--- src/rtl/fetch_sequencer_if.sv ---
// fetch_sequencer_if
// Bundles the PC/ROM side and the issue side of the fetch sequencer.
//   address, instr        : PC value and ROM word into the sequencer
//   vector, offset,
//   jump_enable,
//   jump_address          : PC control out of the sequencer
//   issue_*               : registered issue record to the SIMD datapath
//   halted                : registered HALT flag
// master = sequencer, slave = PC/ROM/datapath side.
interface fetch_sequencer_if #(
    parameter int INSTR_W = 32,
    parameter int ADDR_W  = 8
);
    logic [ADDR_W-1:0]  address;
    logic [INSTR_W-1:0] instr;
    logic               vector;
    logic [1:0]         offset;
    logic               jump_enable;
    logic [ADDR_W-1:0]  jump_address;
    logic               issue_valid;
    logic [INSTR_W-1:0] issue_instr;
    logic [1:0]         issue_lane;
    logic               issue_vector;
    logic [ADDR_W-1:0]  issue_pc;
    logic               halted;

    modport master (
        input  address, instr,
        output vector, offset, jump_enable, jump_address,
        output issue_valid, issue_instr, issue_lane, issue_vector, issue_pc, halted
    );

    modport slave (
        output address, instr,
        input  vector, offset, jump_enable, jump_address,
        input  issue_valid, issue_instr, issue_lane, issue_vector, issue_pc, halted
    );
endinterface

--- src/rtl/fetch_sequencer.sv ---
// fetch_sequencer
// Drives program_counter from the synchronous ROM output: expands scalar
// instructions into four lane issues while holding the PC, redirects on JMP
// (squashing the wrong-path word), and stops fetch on HALT.
// Ports:
//   clk   : system clock, rising edge
//   reset : asynchronous active-low reset
//   bus   : fetch_sequencer_if.master (PC control, issue record, halted)
//
// state   | meaning
// FILL    | first cycle after reset, ROM output not yet valid
// RUN     | decode ROM word, issue vector ops, start scalar/jump/halt
// LANE    | issuing lanes 1..3 of a latched scalar op, PC held until lane 3
// FLUSH   | discard the wrong-path word fetched behind a JMP
// HALT    | fetch stopped until reset
module fetch_sequencer #(
    parameter int          INSTR_W = 32,
    parameter int          ADDR_W  = 8,
    parameter logic [3:0]  OP_JMP  = 4'b1110,
    parameter logic [3:0]  OP_HALT = 4'b1111
) (
    input  logic               clk,
    input  logic               reset,
    fetch_sequencer_if.master  bus
);
    typedef enum logic [2:0] {
        S_FILL,
        S_RUN,
        S_LANE,
        S_FLUSH,
        S_HALT
    } state_t;

    localparam logic [ADDR_W-1:0] ADDR_ONE = ADDR_W'(1);

    state_t             state;
    logic [INSTR_W-1:0] ir;
    logic [ADDR_W-1:0]  ir_pc;
    logic [1:0]         lane_cnt;

    logic [3:0]         opcode;
    logic               v_bit;
    logic               is_jmp;
    logic               is_halt;
    logic [ADDR_W-1:0]  prev_pc;

    assign opcode  = bus.instr[INSTR_W-1 -: 4];
    assign v_bit   = bus.instr[INSTR_W-5];
    assign is_jmp  = (opcode == OP_JMP);
    assign is_halt = (opcode == OP_HALT);
    // The ROM word corresponds to the address sampled one edge earlier.
    assign prev_pc = bus.address - ADDR_ONE;

    // PC control is combinational: the PC samples it on the same edge.
    always_comb begin
        bus.vector       = 1'b1;
        bus.offset       = 2'd0;
        bus.jump_enable  = 1'b0;
        bus.jump_address = '0;
        case (state)
            S_RUN: begin
                if (is_jmp) begin
                    bus.jump_enable  = 1'b1;
                    bus.jump_address = bus.instr[ADDR_W-1:0];
                end else if (!is_halt && !v_bit) begin
                    bus.vector = 1'b0;
                end
            end
            S_LANE: begin
                bus.offset = lane_cnt;
                bus.vector = (lane_cnt == 2'd3);
            end
            S_HALT: begin
                bus.vector = 1'b0;
            end
            default: ;
        endcase
    end

    always_ff @(posedge clk or negedge reset) begin
        if (!reset) begin
            state            <= S_FILL;
            ir               <= '0;
            ir_pc            <= '0;
            lane_cnt         <= 2'd0;
            bus.issue_valid  <= 1'b0;
            bus.issue_instr  <= '0;
            bus.issue_lane   <= 2'd0;
            bus.issue_vector <= 1'b0;
            bus.issue_pc     <= '0;
            bus.halted       <= 1'b0;
        end else begin
            bus.issue_valid <= 1'b0;
            case (state)
                S_FILL: state <= S_RUN;
                S_RUN: begin
                    if (is_halt) begin
                        state      <= S_HALT;
                        bus.halted <= 1'b1;
                    end else if (is_jmp) begin
                        state <= S_FLUSH;
                    end else begin
                        bus.issue_valid  <= 1'b1;
                        bus.issue_instr  <= bus.instr;
                        bus.issue_lane   <= 2'd0;
                        bus.issue_vector <= v_bit;
                        bus.issue_pc     <= prev_pc;
                        if (!v_bit) begin
                            ir       <= bus.instr;
                            ir_pc    <= prev_pc;
                            lane_cnt <= 2'd1;
                            state    <= S_LANE;
                        end
                    end
                end
                S_LANE: begin
                    bus.issue_valid  <= 1'b1;
                    bus.issue_instr  <= ir;
                    bus.issue_lane   <= lane_cnt;
                    bus.issue_vector <= 1'b0;
                    bus.issue_pc     <= ir_pc;
                    lane_cnt         <= lane_cnt + 2'd1;
                    if (lane_cnt == 2'd3) begin
                        state <= S_RUN;
                    end
                end
                S_FLUSH: state <= S_RUN;
                S_HALT:  state <= S_HALT;
                default: state <= S_FILL;
            endcase
        end
    end
endmodule

--- src/flat_wrapper.sv ---
// flat-port wrapper written by rule: the top's interface ports become plain ports
module fetch_sequencer_flat 
#(
    parameter int          INSTR_W = 32,
    parameter int          ADDR_W  = 8,
    parameter logic [3:0]  OP_JMP  = 4'b1110,
    parameter logic [3:0]  OP_HALT = 4'b1111
)
  (clk, reset, bus_address, bus_instr, bus_vector, bus_offset, bus_jump_enable, bus_jump_address, bus_issue_valid, bus_issue_instr, bus_issue_lane, bus_issue_vector, bus_issue_pc, bus_halted);
  fetch_sequencer_if #(.INSTR_W(INSTR_W), .ADDR_W(ADDR_W)) bus_i ();
  input  logic clk;
  input  logic reset;
  input wire logic [$bits(bus_i.address)-1:0] bus_address;
  input wire logic [$bits(bus_i.instr)-1:0] bus_instr;
  output wire logic [$bits(bus_i.vector)-1:0] bus_vector;
  output wire logic [$bits(bus_i.offset)-1:0] bus_offset;
  output wire logic [$bits(bus_i.jump_enable)-1:0] bus_jump_enable;
  output wire logic [$bits(bus_i.jump_address)-1:0] bus_jump_address;
  output wire logic [$bits(bus_i.issue_valid)-1:0] bus_issue_valid;
  output wire logic [$bits(bus_i.issue_instr)-1:0] bus_issue_instr;
  output wire logic [$bits(bus_i.issue_lane)-1:0] bus_issue_lane;
  output wire logic [$bits(bus_i.issue_vector)-1:0] bus_issue_vector;
  output wire logic [$bits(bus_i.issue_pc)-1:0] bus_issue_pc;
  output wire logic [$bits(bus_i.halted)-1:0] bus_halted;
  assign bus_i.address = bus_address;
  assign bus_i.instr = bus_instr;
  assign bus_vector = bus_i.vector;
  assign bus_offset = bus_i.offset;
  assign bus_jump_enable = bus_i.jump_enable;
  assign bus_jump_address = bus_i.jump_address;
  assign bus_issue_valid = bus_i.issue_valid;
  assign bus_issue_instr = bus_i.issue_instr;
  assign bus_issue_lane = bus_i.issue_lane;
  assign bus_issue_vector = bus_i.issue_vector;
  assign bus_issue_pc = bus_i.issue_pc;
  assign bus_halted = bus_i.halted;
  fetch_sequencer #(.INSTR_W(INSTR_W), .ADDR_W(ADDR_W), .OP_JMP(OP_JMP), .OP_HALT(OP_HALT)) u_core (.clk(clk), .reset(reset), .bus(bus_i));
endmodule
--- config.mk ---
export PLATFORM = ihp-sg13g2
export DESIGN_NAME = fetch_sequencer_flat
export DESIGN_NICKNAME = d
export VERILOG_FILES = /design/src/rtl/fetch_sequencer_if.sv /design/src/rtl/fetch_sequencer.sv /design/src/flat_wrapper.sv
export SDC_FILE = /design/constraint.sdc
export NUM_CORES = 1
export LEC_CHECK = 0
export ABC_AREA = 1
export ABC_CLOCK_PERIOD_IN_PS = 1090
export BUFFER_PORTS_ARGS = -buffer_cell sg13g2_buf_4
export CORE_UTILIZATION = 43
export DETAILED_ROUTE_END_ITERATION = 10
export PLACE_DENSITY = 0.78
export SYNTH_ARGS = -nofsm -noshare
export SYNTH_HDL_FRONTEND = slang
export SYNTH_SLANG_ARGS = --single-unit
--- constraint.sdc ---
create_clock -name clk -period 1.09 [get_ports clk]
set_input_delay 0.1635 -clock clk [delete_from_list [all_inputs] [get_ports clk]]
set_output_delay 0.1635 -clock clk [all_outputs]
set_load 0.02 [all_outputs]
--- ihp-sg13g2_excerpts/config.mk ---
# Some lines of ihp-sg13g2/config.mk
# The design's config.mk overrides what is set with ?=.
export DONT_USE_CELLS += \
sg13g2_lgcp_1 \
sg13g2_sighold \
sg13g2_slgcp_1 \
sg13g2_dfrbp_2
export CORE_MARGIN ?= 17.5
export PLACE_DENSITY ?= 0.65
export MIN_ROUTING_LAYER    ?= Metal2
export MAX_ROUTING_LAYER    ?= Metal5
--- ihp-sg13g2_excerpts/tech.lef ---
# Some lines of ihp-sg13g2/lef/sg13g2_tech.lef
LAYER Metal2
  TYPE ROUTING ;
  DIRECTION VERTICAL ;
  PITCH 0.48 ;
  WIDTH 0.20 ;
END Metal2
LAYER Metal3
  TYPE ROUTING ;
  DIRECTION HORIZONTAL ;
  PITCH 0.42 ;
  WIDTH 0.20 ;
END Metal3
LAYER Metal4
  TYPE ROUTING ;
  DIRECTION VERTICAL ;
  PITCH 0.48 ;
  WIDTH 0.20 ;
END Metal4
LAYER Metal5
  TYPE ROUTING ;
  DIRECTION HORIZONTAL ;
  PITCH 0.42 ;
  WIDTH 0.20 ;
END Metal5
# Some lines of ihp-sg13g2/lef/sg13g2_stdcell.lef
SITE CoreSite
  CLASS CORE ;
  SIZE 0.48 BY 3.78 ;
END CoreSite
--- ihp-sg13g2_excerpts/setRC.tcl ---
# Some lines of ihp-sg13g2/setRC.tcl
# Resistance in kohm and capacitance in pF, per um of wire. Final timing uses extracted values instead.
set_layer_rc -layer Metal2 -resistance 2.53519E-03 -capacitance 1.69121E-04
set_layer_rc -layer Metal3 -resistance 1.54329E-03 -capacitance 1.82832E-04
set_layer_rc -layer Metal4 -resistance 6.31424E-04 -capacitance 1.66454E-04
set_layer_rc -layer Metal5 -resistance 6.84051E-04 -capacitance 8.57431E-05
set_wire_rc -signal -resistance 2.07259E-03 -capacitance 1.73072E-04
set_wire_rc -clock -resistance 2.48603E-03 -capacitance 1.44812E-04
--- ihp-sg13g2_excerpts/cells.lib ---
/* Excerpt of the cell library that the flow read, with its values unchanged. Cells: for some kinds
   of gate, the type with the most total area after synthesis (run 1). Some cells of the worst setup
   path after synthesis (run 1) are included. Some of that path's arcs have their delay table, in
   full. The other tables are samples, cut to their first index points. Everything else is left out.
   */
/* ihp-sg13g2/lib/sg13g2_stdcell_typ_1p20V_25C.lib */
library (sg13g2_stdcell_typ_1p20V_25C) {
  delay_model : table_lookup;
  capacitive_load_unit (1,pf);
  leakage_power_unit : "1pW";
  time_unit : "1ns";
  voltage_unit : "1V";
  input_threshold_pct_fall : 50;
  input_threshold_pct_rise : 50;
  nom_temperature : 25;
  nom_voltage : 1.2;
  output_threshold_pct_fall : 50;
  output_threshold_pct_rise : 50;
  slew_lower_threshold_pct_fall : 20;
  slew_lower_threshold_pct_rise : 20;
  slew_upper_threshold_pct_fall : 80;
  slew_upper_threshold_pct_rise : 80;
  operating_conditions (sg13g2_stdcell_typ_1p20V_25C) {
    process : 1;
    temperature : 25;
    voltage : 1.2;
  }
  lu_table_template (TIMING_DELAY_7x7ds1) {
    variable_1 : input_net_transition;
    variable_2 : total_output_net_capacitance;
  }
  power_lut_template (passive_POWER_7x1ds1) {
    variable_1 : input_transition_time;
  }
  cell (sg13g2_dfrbpq_1) {
    area : 48.9888;
    cell_leakage_power : 510.516;
    pin (Q) {
      direction : "output";
      function : "IQ";
      max_capacitance : 0.3;
    }
    pin (CLK) {
      direction : "input";
      capacitance : 0.00276968;
      internal_power () {
        rise_power (passive_POWER_7x1ds1) {
          index_1 ("0.0186, 0.0966");
          values ( \
            "0.0110468, 0.0106605" \
          );
        }
      }
    }
    pin (D) {
      direction : "input";
      capacitance : 0.00141962;
    }
    pin (RESET_B) {
      direction : "input";
      capacitance : 0.00508666;
    }
    ff (IQ,IQN) {
      clear : "RESET_B'";
      clocked_on : "CLK";
      next_state : "D";
    }
  }
  cell (sg13g2_inv_1) {
    area : 5.4432;
    cell_leakage_power : 63.0032;
    pin (Y) {
      direction : "output";
      function : "!(A)";
      max_capacitance : 0.3;
      timing () {
        related_pin : "A";
        timing_sense : negative_unate;
        timing_type : combinational;
        cell_fall (TIMING_DELAY_7x7ds1) {
          index_1 ("0.0186, 0.0966, 0.174, 0.3294, 0.6408, 1.263, 2.5074");
          index_2 ("0.001, 0.0234, 0.039, 0.0648, 0.108, 0.18, 0.3");
          values ( \
            "0.0198838, 0.0721482, 0.106608, 0.163526, 0.258838, 0.417664, 0.68239", \
            "0.0396842, 0.11785, 0.155482, 0.21366, 0.309006, 0.467732, 0.732414", \
            "0.0504068, 0.151895, 0.196172, 0.259858, 0.357974, 0.517016, 0.781368", \
            "0.0639681, 0.20284, 0.259958, 0.33725, 0.447722, 0.613551, 0.87889", \
            "0.0825663, 0.278092, 0.355484, 0.457674, 0.59548, 0.788178, 1.07181", \
            "0.10692, 0.382434, 0.493138, 0.633677, 0.820791, 1.06594, 1.40599", \
            "0.138582, 0.518518, 0.678865, 0.883179, 1.1421, 1.4823, 1.92415" \
          );
        }
      }
    }
    pin (A) {
      direction : "input";
      capacitance : 0.00286745;
    }
  }
  cell (sg13g2_nand2_1) {
    area : 7.2576;
    pin (Y) {
      direction : "output";
      function : "!(A*B)";
      max_capacitance : 0.3;
      timing () {
        related_pin : "A";
        timing_sense : negative_unate;
        timing_type : combinational;
        cell_fall (TIMING_DELAY_7x7ds1) {
          index_1 ("0.0186, 0.0966, 0.174, 0.3294, 0.6408, 1.263, 2.5074");
          index_2 ("0.001, 0.0234, 0.039, 0.0648, 0.108, 0.18, 0.3");
          values ( \
            "0.0301493, 0.124142, 0.187883, 0.29313, 0.469409, 0.762919, 1.25192", \
            "0.0529312, 0.165599, 0.230177, 0.335584, 0.511926, 0.805905, 1.2946", \
            "0.0657727, 0.201198, 0.27019, 0.377409, 0.55381, 0.84744, 1.33675", \
            "0.083334, 0.257155, 0.338092, 0.455491, 0.636576, 0.930417, 1.41947", \
            "0.108238, 0.339725, 0.442995, 0.58445, 0.789091, 1.09727, 1.58804", \
            "0.142924, 0.458353, 0.594399, 0.778627, 1.03151, 1.38982, 1.91688", \
            "0.191579, 0.617376, 0.80621, 1.05328, 1.38733, 1.84044, 2.47157" \
          );
        }
      }
    }
    pin (A) {
      direction : "input";
      capacitance : 0.00288593;
    }
    pin (B) {
      direction : "input";
      capacitance : 0.00297812;
    }
  }
  cell (sg13g2_nor2_1) {
    area : 7.2576;
    pin (Y) {
      direction : "output";
      function : "!(A+B)";
      max_capacitance : 0.3;
      timing () {
        related_pin : "B";
        timing_sense : negative_unate;
        timing_type : combinational;
        cell_rise (TIMING_DELAY_7x7ds1) {
          index_1 ("0.0186, 0.0966, 0.174, 0.3294, 0.6408, 1.263, 2.5074");
          index_2 ("0.001, 0.0234, 0.039, 0.0648, 0.108, 0.18, 0.3");
          values ( \
            "0.0354437, 0.167884, 0.257977, 0.406183, 0.654438, 1.06774, 1.75696", \
            "0.0583183, 0.203188, 0.293381, 0.442158, 0.690831, 1.10461, 1.79402", \
            "0.0706742, 0.236449, 0.327929, 0.476635, 0.725244, 1.14, 1.82824", \
            "0.0875366, 0.294866, 0.395804, 0.54924, 0.798443, 1.21217, 1.90141", \
            "0.110238, 0.382659, 0.507416, 0.682432, 0.944948, 1.36212, 2.05097", \
            "0.139966, 0.503209, 0.664244, 0.885028, 1.19355, 1.64636, 2.34522", \
            "0.178398, 0.659607, 0.878351, 1.16965, 1.5666, 2.11326, 2.89652" \
          );
        }
      }
    }
    pin (A) {
      direction : "input";
      capacitance : 0.00304068;
    }
    pin (B) {
      direction : "input";
      capacitance : 0.00291906;
    }
  }
  cell (sg13g2_o21ai_1) {
    area : 9.072;
    cell_leakage_power : 126.64;
    pin (Y) {
      direction : "output";
      function : "!((A1+A2)*B1)";
      max_capacitance : 0.3;
    }
    pin (A1) {
      direction : "input";
      capacitance : 0.00337155;
    }
    pin (A2) {
      direction : "input";
      capacitance : 0.0033406;
    }
    pin (B1) {
      direction : "input";
      capacitance : 0.00320963;
    }
  }
}
# == Word-level counts from Yosys, hierarchy flattened ==
# Cells that the tools add are included.
# classes
n_bitwise,3
eq_ne,12
n_addsub,2
n_mux,32
n_reduce_logical,11
# op_table
operator,count
$mux W32,2
$pmux W32 S2,1
$mux W8,4
$pmux W8 S2,1
$mux W2,6
$mux W3,4
$pmux W3 S4,1
$eq A4 B4 Y1 const B,2
$mux W1,8
$pmux W2 S2,2
$reduce_and A4 Y1,2
$sub A8 B1 Y8 const B,1
$eq A3 B2 Y1 const B,2
$ne A2 B2 Y1 const B,3
$ne A4 B2 Y1 const B,1
$pmux W1 S2,2
$reduce_and A2 Y1,2
$eq A3 B1 Y1 const B,1
$eq A3 B3 Y1 const B,1
$logic_not A3 Y1,1
$not A1 Y1,3
$pmux W1 S3,1
$reduce_and A3 Y1,1
$add A2 B1 Y2 const B,1
6 further kinds,7
# totals
wordCells,70
ff_bits,89

# == Logic depth before layout (Yosys ltp) ==
# Gate-level depths: netlist (run 1).
# depth
ltp_word,6
ltp_mapped,8

# == Worst setup path after synthesis (run 1) ==
# OpenSTA, ideal clock, no wires.
# synth_path
kind,input to output
start,input bus_instr[29]
end,output bus_jump_address[0]
cell_stages,6
arrival_ns,0.955
slack_ns,-0.029
cell_sequence,inv_1 > nor3_2 > nand2_1 > nor2_1 > inv_1 > nor2_1
# synth_via
elab_chain_cells,3
# synth_lines
element,line,source
"start, declared",flat_wrapper.sv:14,input wire logic [$bits(bus_i.instr)-1:0] bus_instr;
$eq A4 B4 Y1,fetch_sequencer.sv:49,assign is_jmp = (opcode == OP_JMP);
$mux W8,fetch_sequencer.sv:62,if (is_jmp) begin
$mux W8,fetch_sequencer.sv:60,case (state)
"end, declared",flat_wrapper.sv:18,output wire logic [$bits(bus_i.jump_address)-1:0] bus_jump_address;
# No other way between the ends.

# == Worst setup path after layout (run 1) ==
# layout_path
start,register u_core.state[0]
end,output bus_jump_address[1]
# layout_via
elab_chain_cells,2
# layout_lines
element,line,source
"start, declared",fetch_sequencer.sv:36,state_t state;
"start signal, assigned",fetch_sequencer.sv:82,state <= S_FILL;
"start signal, assigned",fetch_sequencer.sv:95,S_FILL: state <= S_RUN;
"start signal, assigned",fetch_sequencer.sv:98,state <= S_HALT;
$eq A3 B1 Y1,fetch_sequencer.sv:60,
$mux W8,fetch_sequencer.sv:60,
# No other way between the ends.

# == Use of the excerpt's cells after synthesis (run 1) ==
# synth_cells_by_type
cell,count,total_area_um2
dfrbpq_1,88,4311.0
inv_1,69,375.6
o21ai_1,36,326.6
nand2_1,37,268.5
nor2_1,37,268.5
types not in the excerpt (19),111,1378.3
all cells,378,6928.6

# == Cell delays on the worst setup path before layout (run 1) ==
# OpenSTA, ideal clock, no wires.
# synth_launch
kind,input to output
port_arrival_ns,0.1635
# synth_path_arcs
cell,pins,edges,in_slew_ns,output_load_pF,cell_delay_ns
inv_1,A -> Y,rise -> fall,0.0000,0.0121,0.0380
nor3_2,A -> Y,fall -> rise,0.0390,0.0145,0.1369
nand2_1,A -> Y,rise -> fall,0.1278,0.0059,0.0847
nor2_1,B -> Y,fall -> rise,0.0642,0.0229,0.1855
inv_1,A -> Y,rise -> fall,0.2048,0.0228,0.1589
nor2_1,B -> Y,fall -> rise,0.1139,0.0200,0.1879
# synth_path_end
arrival_ns,0.9554
required_time_ns,0.9265
slack_ns,-0.0289

==> results of run 1 <==
-- what timing repair did --
| action | CTS | global route |
|---|---|---|
| cloned | 0 | 0 |
| setup endpoints to repair | 50 | 91 |
| pin swaps | 7 | 15 |
| hold buffers | 0 | 6 |
| setup buffers | 13 | 12 |
| endpoints found under the hold margin | 0 | 7 |
| resized for setup | 60 | 33 |
-- worst min-delay path: stages --
cell	delay, ns
buf_4	0.06
nor2_1	0.06
a21oi_1	0.04
-- stage by stage --
stage	utilization, %	hold slack, ns	instance area, sq um
2_1_floorplan	-	0.245	6930
6_report	63.6	0.0222	10000
5_1_grt	63.6	0.000988	10000
4_1_cts	61.0	0.000674	9610
3_3_place_gp	55.5	0.279	8740
3_5_place_dp	55.5	0.283	8740
-- state kept, by name, indices dropped and copies added (netlist names) --
signal,flops
u_core.ir,31
u_core.bus.issue_pc,8
u_core.lane_cnt,2
u_core.bus.issue_valid,1
u_core.bus.issue_instr,32
u_core.state,3
u_core.bus.issue_lane,2
u_core.bus.halted,1
u_core.ir_pc,8
-- how the worst max path moves through the flow --
stage | start | endpoint | slack [ns] | depth (start not counted)
after global routing | u_core.state[0]$_DFFE_PN0P_ | bus_jump_address[1] | -0.30 | 7
after CTS | u_core.state[0]$_DFFE_PN0P_ | bus_jump_address[3] | -0.21 | 7
after detailed placement | u_core.state[0]$_DFFE_PN0P_ | u_core.lane_cnt[0]$_DFFE_PN0P_ | -0.08 | 7
after global placement | u_core.state[0]$_DFFE_PN0P_ | bus_vector | -0.06 | 6
after floorplan | bus_instr[29] | bus_jump_address[0] | -0.03 | 6
final | u_core.state[0]$_DFFE_PN0P_ | bus_jump_address[1] | -0.20 | 7
-- layout make-up --
class                           count  area share, %
Timing Repair Buffer              185           27.7
Inverter                           69           3.97
Sequential cell                    88           43.1
Clock inverter                      8          0.435
Clock buffer                       17           3.91
Multi-Input combinational cell    202           20.9
-- per-layer routing --
layer	vias up	GRT usage, %
Metal1	1698	-
Metal4	0	0
Metal3	50	11.9
Metal5	-	0
Metal2	1531	20.5
-- report_power, final --
part	switching [mW]	internal [mW]
Combinational	2.43	2.85
Clock	0.803	1.13
Sequential	0.529	6.54
-- cell families (layout without fill, tap and decap cells) --
kind of cell	count (synthesis)	count (layout)	share of synthesized area (%)
buffers and inverters	88	279	8.46
AO/OA/AOI/OAI	88	88	13.8
XOR/XNOR	4	4	0.838
AND/OR/NAND/NOR	97	97	11.3
multiplexers	13	13	3.40
flip-flops	88	88	62.2
-- cells in the mapped netlist --
| cell | count | area (sq um) |
|---|---|---|
| buf_8 | 2 | 47.2 |
| nor2_1 | 37 | 269 |
| dfrbpq_1 | 88 | 4310 |
| nand2b_1 | 3 | 27.2 |
| nand2_2 | 1 | 10.9 |
| nor3_2 | 3 | 49.0 |
| nor2b_2 | 1 | 12.7 |
| nor2b_1 | 1 | 9.07 |
| a22oi_1 | 16 | 174 |
| a221oi_1 | 20 | 290 |
| xor2_1 | 1 | 14.5 |
| mux2_1 | 13 | 236 |
| nand2_1 | 37 | 269 |
| buf_2 | 10 | 90.7 |
| xnor2_1 | 3 | 43.5 |
| nor2_2 | 4 | 43.5 |
| nor3_1 | 2 | 18.1 |
| nand3_1 | 8 | 72.6 |
| buf_1 | 4 | 29.0 |
| inv_1 | 69 | 376 |
| a21o_1 | 6 | 76.2 |
| o21ai_1 | 36 | 327 |
| buf_4 | 3 | 43.5 |
| a21oi_1 | 10 | 90.7 |
==> impl_metrics.py, run 1 <==
metrics = {
    "status": {
        "status": "finished, violations left",
        "violations": "max-fanout violations, negative setup slack",
    },
    "clocking": {
        "cts_tree": "built",
        "cts_buffers": 17,
        "clock_path_buffers": 2,
        "ctsRootBufferMaster": "buf_4",
        "htree_levels": 4,
        "cts.clk_slew.worst_paths_ns": 0.03,
        "clk_latency_ns": 0.33,
        "cts_num_sinks": 88,
    },
    "hold_path": {
        "hold_path.startpoint": "bus_instr[9]",
        "hold_path.class": "in2reg",
        "min_path_cells": 3,
        "holdPathEnd": "u_core.ir[9]$_DFFE_PN0P_",
    },
    "critical_path": {
        "critPathMaxStageDelay_ns": 0.18,
        "cp-end-kind": "output pin",
        "cp_slowest_cell": "dfrbpq_1",
        "cp.buffers_inverters": 3,
        "cpMostUsedCell": "nor2_2",
        "ff2ff_setup_slack_ns": -0.16,
        "critical_path_class": "reg2out",
        "worst_ep_required_time_ns": 0.93,
        "crit_chain": "nor2b_2 > nand2_2 > buf_2 > nor2_2 > inv_4 > nor2_2 > buf_8",
        "r2r-end": "u_core.bus.issue_instr[26]$_DFFE_PN0P_",
        "timing.rr.start": "u_core.state[0]$_DFFE_PN0P_",
        "worstPathMaxFanout": 8,
        "r2r_cells": 10,
        "path_delay_family": "simple AND/OR/NAND/NOR gates",
        "critPathArrivalTime_ns": 1.12,
        "start_kind": "register",
    },
    "global_routing": {
        "grt_pass1_vias": 3462,
        "overflow": 0,
        "grt_usage_pct": 7.87,
        "grt_max_degree": 17,
        "grt_pass1_wl_microns": 23500,
        "antenna_found_initial": 0,
    },
    "finish": {
        "nFillCells": 738,
        "antenna_cells": 0,
        "multi_input_area_sq_um": 2100,
        "synthToLayoutAreaGrowth_pct": 44.5,
        "layout.nets": 605,
        "final_cell_mix": "buf_4 (93), dfrbpq_1 (86), inv_1 (71), buf_8 (53)",
        "final_cells": 569,
        "layout_commonest_cell": "buf_4",
        "register_area_sq_um": 4310,
        "drive_above_1_share_pct": 34.3,
    },
    "route": {
        "wl_metal2_microns": 8450,
        "drcViolationCount": 0,
        "metal4WireLength_microns": 246,
        "wl_per_cell_microns": 26.7,
        "ant_nets": 0,
        "drt-vias-per-instance": 5.76,
        "dr_wl_metal3_microns": 6500,
        "top_layer_used": "Metal4",
        "vias": 3279,
        "dr.pass1.iters": 4,
        "drt_iter0_drc": 232,
        "finalWirelength_microns": 15200,
    },
    "power_and_ir_drop": {
        "power_density_nw_per_um2": 1430,
        "finalPower_mw": 14.3,
        "p_leak_nw": 456,
        "irDropWorstVdd_uv": 27600,
    },
    "timing": {
        "layout_setup_ws_ns": -0.195,
        "report.final.setup_viol": 70,
        "slew_violations": 0,
        "finalCriticalPeriod_ns": 1.29,
        "fin_skew_ns": 0.00392,
        "hold_violations": 0,
        "rsz0062_at_grt": "true",
        "drv_fanout": 1,
        "fin_crit_sh_pct": 118,
        "tightest_slew_ns": 0.230,
        "fin_setup_tns_ns": -5.96,
        "clock.fmax_ghz": 0.778,
        "relSlewSlack_pct": 90.8,
    },
    "synth": {
        "netlist_instances": 378,
        "yosysSeqAreaShare_pct": 62.2,
        "ys_ff_latch": 88,
        "avgSynthCellArea_sq_um": 18.3,
        "ys_types": 24,
        "yosysWarnings": 1,
        "synth_fp_nets": 420,
        "synthesis.area_sq_um": 6930,
    },
    "floorplan": {
        "fp.coreArea_sq_um": 15700,
        "dieArea_sq_um": 26200,
        "io_pins": 99,
        "die_h_microns": 162,
        "die_x_microns": 162,
        "n_tap_cell": 0,
        "rows": 33,
        "start_util_pct": 44.0,
    },
    "placed_design": {
        "dp_slack_ns": -0.0794,
        "place_congestion": 0.504,
        "dp.final_hpwl_microns": 11300,
        "io_buffers": 98,
        "dp_cells": 517,
    },
    "run": {
        "cap_violations": 0,
    },
}
Power figures use the tool's default switching activity.
==> run 2, diff against run 1 <==
--- a/config.mk
+++ b/config.mk
@@ -6,11 +6,11 @@
 export NUM_CORES = 1
 export LEC_CHECK = 0
 export ABC_AREA = 1
-export ABC_CLOCK_PERIOD_IN_PS = 1090
+export ABC_CLOCK_PERIOD_IN_PS = 1400
 export BUFFER_PORTS_ARGS = -buffer_cell sg13g2_buf_4
-export CORE_UTILIZATION = 43
+export CORE_UTILIZATION = 53
 export DETAILED_ROUTE_END_ITERATION = 10
-export PLACE_DENSITY = 0.78
+export PLACE_DENSITY = 0.91
 export SYNTH_ARGS = -nofsm -noshare
 export SYNTH_HDL_FRONTEND = slang
 export SYNTH_SLANG_ARGS = --single-unit
==> constraint.sdc (replaced) <==
create_clock -name clk -period 1.4 [get_ports clk]
set_input_delay 0.21 -clock clk [delete_from_list [all_inputs] [get_ports clk]]
set_output_delay 0.21 -clock clk [all_outputs]
set_load 0.02 [all_outputs]
==> impl_metrics.py, run 2 (synthesized netlist as in run 1, its figures left out) <==
metrics = {
    "status": {
        "status": "finished, violations left",
        "violations": "max-fanout violations",
    },
    "power_and_ir_drop": {
        "power_density_nw_per_um2": 1120,
        "p_leak_nw": 289,
        "irDropWorstVdd_uv": 12100,
    },
    "finish": {
        "antenna_cells": 0,
        "synthToLayoutAreaGrowth_pct": 30.7,
        "layout_commonest_cell": "buf_4",
        "final_cell_mix": "buf_4 (101), dfrbpq_1 (87), inv_1 (75), buf_1 (45)",
        "regMostFlops": "u_core.bus.issue_instr",
        "layout.nets": 573,
        "reg.largest.list": "u_core.bus.issue_instr x32, u_core.ir x31",
        "drive_above_1_share_pct": 26.8,
        "largest_reg_flops": 32,
        "final_cells": 537,
        "nFillCells": 541,
    },
    "hold_path": {
        "hold_path.startpoint": "bus_instr[10]",
        "hold_path.class": "in2reg",
    },
    "floorplan": {
        "die_x_microns": 149,
        "io_pins": 99,
        "die_h_microns": 149,
        "dieArea_sq_um": 22300,
        "rows": 29,
        "n_tap_cell": 0,
        "start_util_pct": 55.6,
        "fp.coreArea_sq_um": 12500,
    },
    "timing": {
        "drv_fanout": 1,
        "finalCriticalPeriod_ns": 1.31,
        "report.final.setup_viol": 0,
        "layout_setup_ws_ns": 0.0901,
        "fin_crit_sh_pct": 93.6,
        "clock.fmax_ghz": 0.763,
        "hold_violations": 0,
        "slew_violations": 0,
        "fin_skew_ns": 0.00375,
        "relSlewSlack_pct": 90.3,
        "tightest_slew_ns": 0.243,
    },
    "clocking": {
        "ctsRootBufferMaster": "buf_4",
        "clk_latency_ns": 0.33,
        "cts.clk_slew.worst_paths_ns": 0.04,
        "htree_levels": 4,
        "clock_path_buffers": 2,
        "cts_buffers": 17,
        "cts_num_sinks": 88,
        "cts_tree": "built",
    },
    "global_routing": {
        "overflow": 0,
        "grt_max_degree": 17,
        "grt_pass1_vias": 3243,
        "antenna_found_initial": 0,
        "grt_pass1_wl_microns": 21800,
        "grt_usage_pct": 8.72,
    },
    "placed_design": {
        "dp_cells": 504,
        "dp_slack_ns": 0.0760,
        "place_congestion": 0.524,
        "io_buffers": 98,
        "dp.final_hpwl_microns": 11000,
    },
    "critical_path": {
        "critPathArrivalTime_ns": 1.10,
        "worst_ep_required_time_ns": 1.19,
        "start_kind": "register",
        "startpoint": "u_core.state[0]$_DFFE_PN0P_",
        "critical_path_class": "reg2out",
        "timing.rr.start": "u_core.state[0]$_DFFE_PN0P_",
        "cp-end-kind": "output pin",
        "worstPathMaxFanout": 8,
    },
    "route": {
        "drt-vias-per-instance": 5.81,
        "finalWirelength_microns": 13900,
        "drt_iter0_drc": 221,
        "drcViolationCount": 0,
        "wl_per_cell_microns": 25.9,
        "dr.pass1.iters": 4,
        "ant_nets": 0,
        "vias": 3122,
    },
    "run": {
        "cap_violations": 0,
    },
}
## run 2: changes by cell type in the layout (fill, tap and decap cells not counted), sizes merged
cell / before / now
dlygate4sd3: 6 / 0
buf: 196 / 170
## run 2: worst max-delay path, cell delays in order (launching register included)
cell and delay (ns):
dfrbpq_2 0.18, nor2b_2 0.12, nand2_2 0.09, nor2_2 0.11, inv_4 0.08, nor2_1 0.07
buf_4 0.11
## run 2: routing by layer
metal / vias to the layer above / wire (microns) / GRT usage (%)
Metal5: - / 0 / 0
Metal4: 0 / 475 / 0
Metal3: 76 / 6440 / 14.4
Metal2: 1420 / 7010 / 21.2
Metal1: 1626 / - / -
## run 2: final cells by class
cell class / count / area (sq um) / share of cell area, %
clock buffers: 17 / 392 / 4.33
inverters: 69 / 383 / 4.23
flip-flops and latches: 88 / 4310 / 47.6
multi-input cells: 202 / 2060 / 22.7
clock inverters: 8 / 43.5 / 0.481
repair buffers: 153 / 1870 / 20.6
## run 2: metrics by stage
| step | instance area, sq um | util [%] | hold slack (ns) | power, mW | setup TNS, ns |
|---|---|---|---|---|---|
| 5_1_grt | 9050 | 72.6 | 0.0343 | 10.6 | -0.0350 |
| 2_1_floorplan | 6930 | - | 0.268 | 7.17 | 0 |
| 6_report | 9050 | 72.6 | 0.0620 | 10.1 | 0 |
| 4_1_cts | 8980 | 72.0 | 0.0492 | 10.1 | 0 |
| 3_5_place_dp | 8520 | 68.4 | 0.284 | 8.59 | 0 |
| 3_3_place_gp | 8520 | 68.4 | 0.278 | 8.44 | 0 |
## run 2: final timing paths
path	slack, ns	to	cells past startpoint
setup / recovery	0.09	bus_jump_address[5]	6
max in group asynchronous	0.88	u_core.ir[2]$_DFFE_PN0P_	3
min in group asynchronous	0.07	u_core.bus.issue_instr[29]$_DFFE_PN0P_	1
hold reg to reg	0.29	u_core.ir[8]$_DFFE_PN0P_	2
setup reg to reg	0.14	u_core.bus.issue_instr[14]$_DFFE_PN0P_	8
hold / removal	0.06	u_core.ir[10]$_DFFE_PN0P_	3
## run 2: what timing repair did
item,CTS,global route
setup buffers,1,7
endpoints found under the setup margin,9,19
hold buffers,0,0
resized for setup,3,8
pin swaps,1,4
## run 2: where the power goes
group / switching (mW) / internal [mW] / total, mW
registers: 0.406 / 5.09 / 5.50
logic: 1.69 / 1.44 / 3.12
clock network: 0.620 / 0.878 / 1.50
total: 2.71 / 7.41 / 10.1
==> run 3, diff against run 2 <==
--- a/config.mk
+++ b/config.mk
@@ -8,6 +8,7 @@
 export ABC_AREA = 1
 export ABC_CLOCK_PERIOD_IN_PS = 1400
 export BUFFER_PORTS_ARGS = -buffer_cell sg13g2_buf_4
+export CORE_MARGIN = 20
 export CORE_UTILIZATION = 53
 export DETAILED_ROUTE_END_ITERATION = 10
 export PLACE_DENSITY = 0.91
==> impl_metrics.py, run 3 (synthesized netlist as in run 1, its figures left out) <==
metrics = {
    "global_routing": {
        "grt_pass1_vias": 3364,
        "grt_max_degree": 17,
        "grt_usage_pct": 8.50,
        "overflow": 0,
        "grt_pass1_wl_microns": 22900,
        "antenna_found_initial": 0,
    },
    "floorplan": {
        "start_util_pct": 55.6,
        "io_pins": 99,
        "n_tap_cell": 0,
        "fp.coreArea_sq_um": 12500,
        "rows": 29,
        "dieArea_sq_um": 23800,
        "die_x_microns": 154,
        "die_h_microns": 154,
    },
    "route": {
        "dr.pass1.iters": 4,
        "drt-vias-per-instance": 5.99,
        "ant_nets": 0,
        "wl_per_cell_microns": 27.7,
        "drt_iter0_drc": 184,
        "drcViolationCount": 0,
        "vias": 3203,
        "finalWirelength_microns": 14800,
    },
    "critical_path": {
        "startpoint": "u_core.state[0]$_DFFE_PN0P_",
        "critical_path_class": "reg2out",
        "timing.rr.start": "u_core.state[0]$_DFFE_PN0P_",
        "cp-end-kind": "output pin",
        "worst_ep_required_time_ns": 1.19,
        "critPathArrivalTime_ns": 1.12,
        "worstPathMaxFanout": 8,
        "r2r_cells": 9,
        "start_kind": "register",
    },
    "power_and_ir_drop": {
        "irDropWorstVdd_uv": 23000,
        "p_leak_nw": 288,
        "power_density_nw_per_um2": 1120,
    },
    "finish": {
        "layout.nets": 571,
        "synthToLayoutAreaGrowth_pct": 31.7,
        "final_area_sq_um": 9130,
        "antenna_cells": 0,
        "drive_above_1_share_pct": 30.1,
        "layout_commonest_cell": "buf_4",
        "regMostFlops": "u_core.bus.issue_instr",
        "final_cell_mix": "buf_4 (99), dfrbpq_1 (87), inv_1 (73), nand2_1 (36), o21ai_1 (36)",
        "reg.largest.list": "u_core.bus.issue_instr x32, u_core.ir x31",
        "largest_reg_flops": 32,
        "nFillCells": 523,
    },
    "timing": {
        "tightest_slew_ns": 0.231,
        "slew_violations": 0,
        "finalCriticalPeriod_ns": 1.33,
        "fin_skew_ns": 0.00578,
        "hold_slack_ns": 0.0612,
        "relSlewSlack_pct": 90.8,
        "drv_fanout": 1,
        "clock.fmax_ghz": 0.754,
        "report.final.setup_viol": 0,
        "fin_crit_sh_pct": 94.8,
        "hold_violations": 0,
        "rsz0062_at_grt": "true",
    },
    "placed_design": {
        "io_buffers": 98,
        "place_congestion": 0.547,
        "place_area_sq_um": 8520,
        "dp.final_hpwl_microns": 11900,
    },
    "hold_path": {
        "hold_path.class": "in2reg",
        "hold_path.startpoint": "bus_address[0]",
        "min_path_cells": 2,
    },
    "clocking": {
        "cts_num_sinks": 88,
        "clock_path_buffers": 2,
        "cts.clk_slew.worst_paths_ns": 0.04,
        "ctsRootBufferMaster": "buf_4",
        "clk_latency_ns": 0.33,
        "cts_buffers": 17,
        "cts_tree": "built",
        "htree_levels": 4,
    },
    "status": {
        "status": "finished, violations left",
        "violations": "max-fanout violations",
    },
    "run": {
        "cap_violations": 0,
    },
}
-- run 3: metal layers --
layer   vias up  wire (microns)  GRT usage (%)
Metal3       84            6580           13.6
Metal2     1498            7840           21.3
Metal4        0             417         0.0386
Metal5        -               0              0
Metal1     1621               -              -
-- run 3: per-stage QoR --
stage | worst slack (ns) | power, mW | TNS (ns) | cells | util, %
after floorplan | 0.188 | 7.17 | 0 | 378 | -
final | 0.0729 | 10.3 | 0 | 535 | 73.2
after global routing | -0.0346 | 10.8 | -0.137 | 535 | 73.2
after CTS | -0.0170 | 10.2 | -0.0170 | 531 | 72.0
after detailed placement | -0.0530 | 8.65 | -0.169 | 504 | 68.3
after global placement | 0.151 | 8.45 | 0 | 502 | 68.2
-- run 3: path summary, 6_finish.rpt --
path                                                           to  slack (ns)
max in group asynchronous   u_core.bus.issue_instr[6]$_DFFE_PN0P_        0.80
min                                   u_core.ir_pc[0]$_DFFE_PN0P_        0.06
max reg2reg                u_core.bus.issue_instr[30]$_DFFE_PN0P_        0.09
min reg2reg                             u_core.ir[31]$_DFFE_PN0P_        0.29
max                                           bus_jump_address[3]        0.07
min in group asynchronous               u_core.ir[31]$_DFFE_PN0P_        0.08
-- run 3: what timing repair did --
| item | 4_1_cts | 5_1_grt |
|---|---|---|
| hold buffers | 0 | 0 |
| endpoints found under the setup margin | 9 | 37 |
| gates resized for setup | 5 | 29 |
| pin swaps | 1 | 6 |
| setup buffers | 2 | 4 |
| cloned | 0 | 0 |
-- run 3: critical path, cell delays in order, from the launching register on --
cell	delay, ns
dfrbpq_2	0.20
nor2b_2	0.12
nand2_2	0.09
nor2_2	0.11
inv_4	0.09
nor2_2	0.07
buf_4	0.11
-- run 3: final cells by class --
type                    count  area (sq um)  share of cell area (%)
repair buffers            151          1900                    20.8
clock buffers              17           392                    4.29
clock inverters             8          43.5                   0.477
multi-input cells         202          2080                    22.8
inverters                  69           394                    4.31
flip-flops and latches     88          4310                    47.3
-- run 3: power breakdown --
group,internal [mW],switching [mW]
Combinational,1.50,1.73
Sequential,5.09,0.430
Clock,0.878,0.622
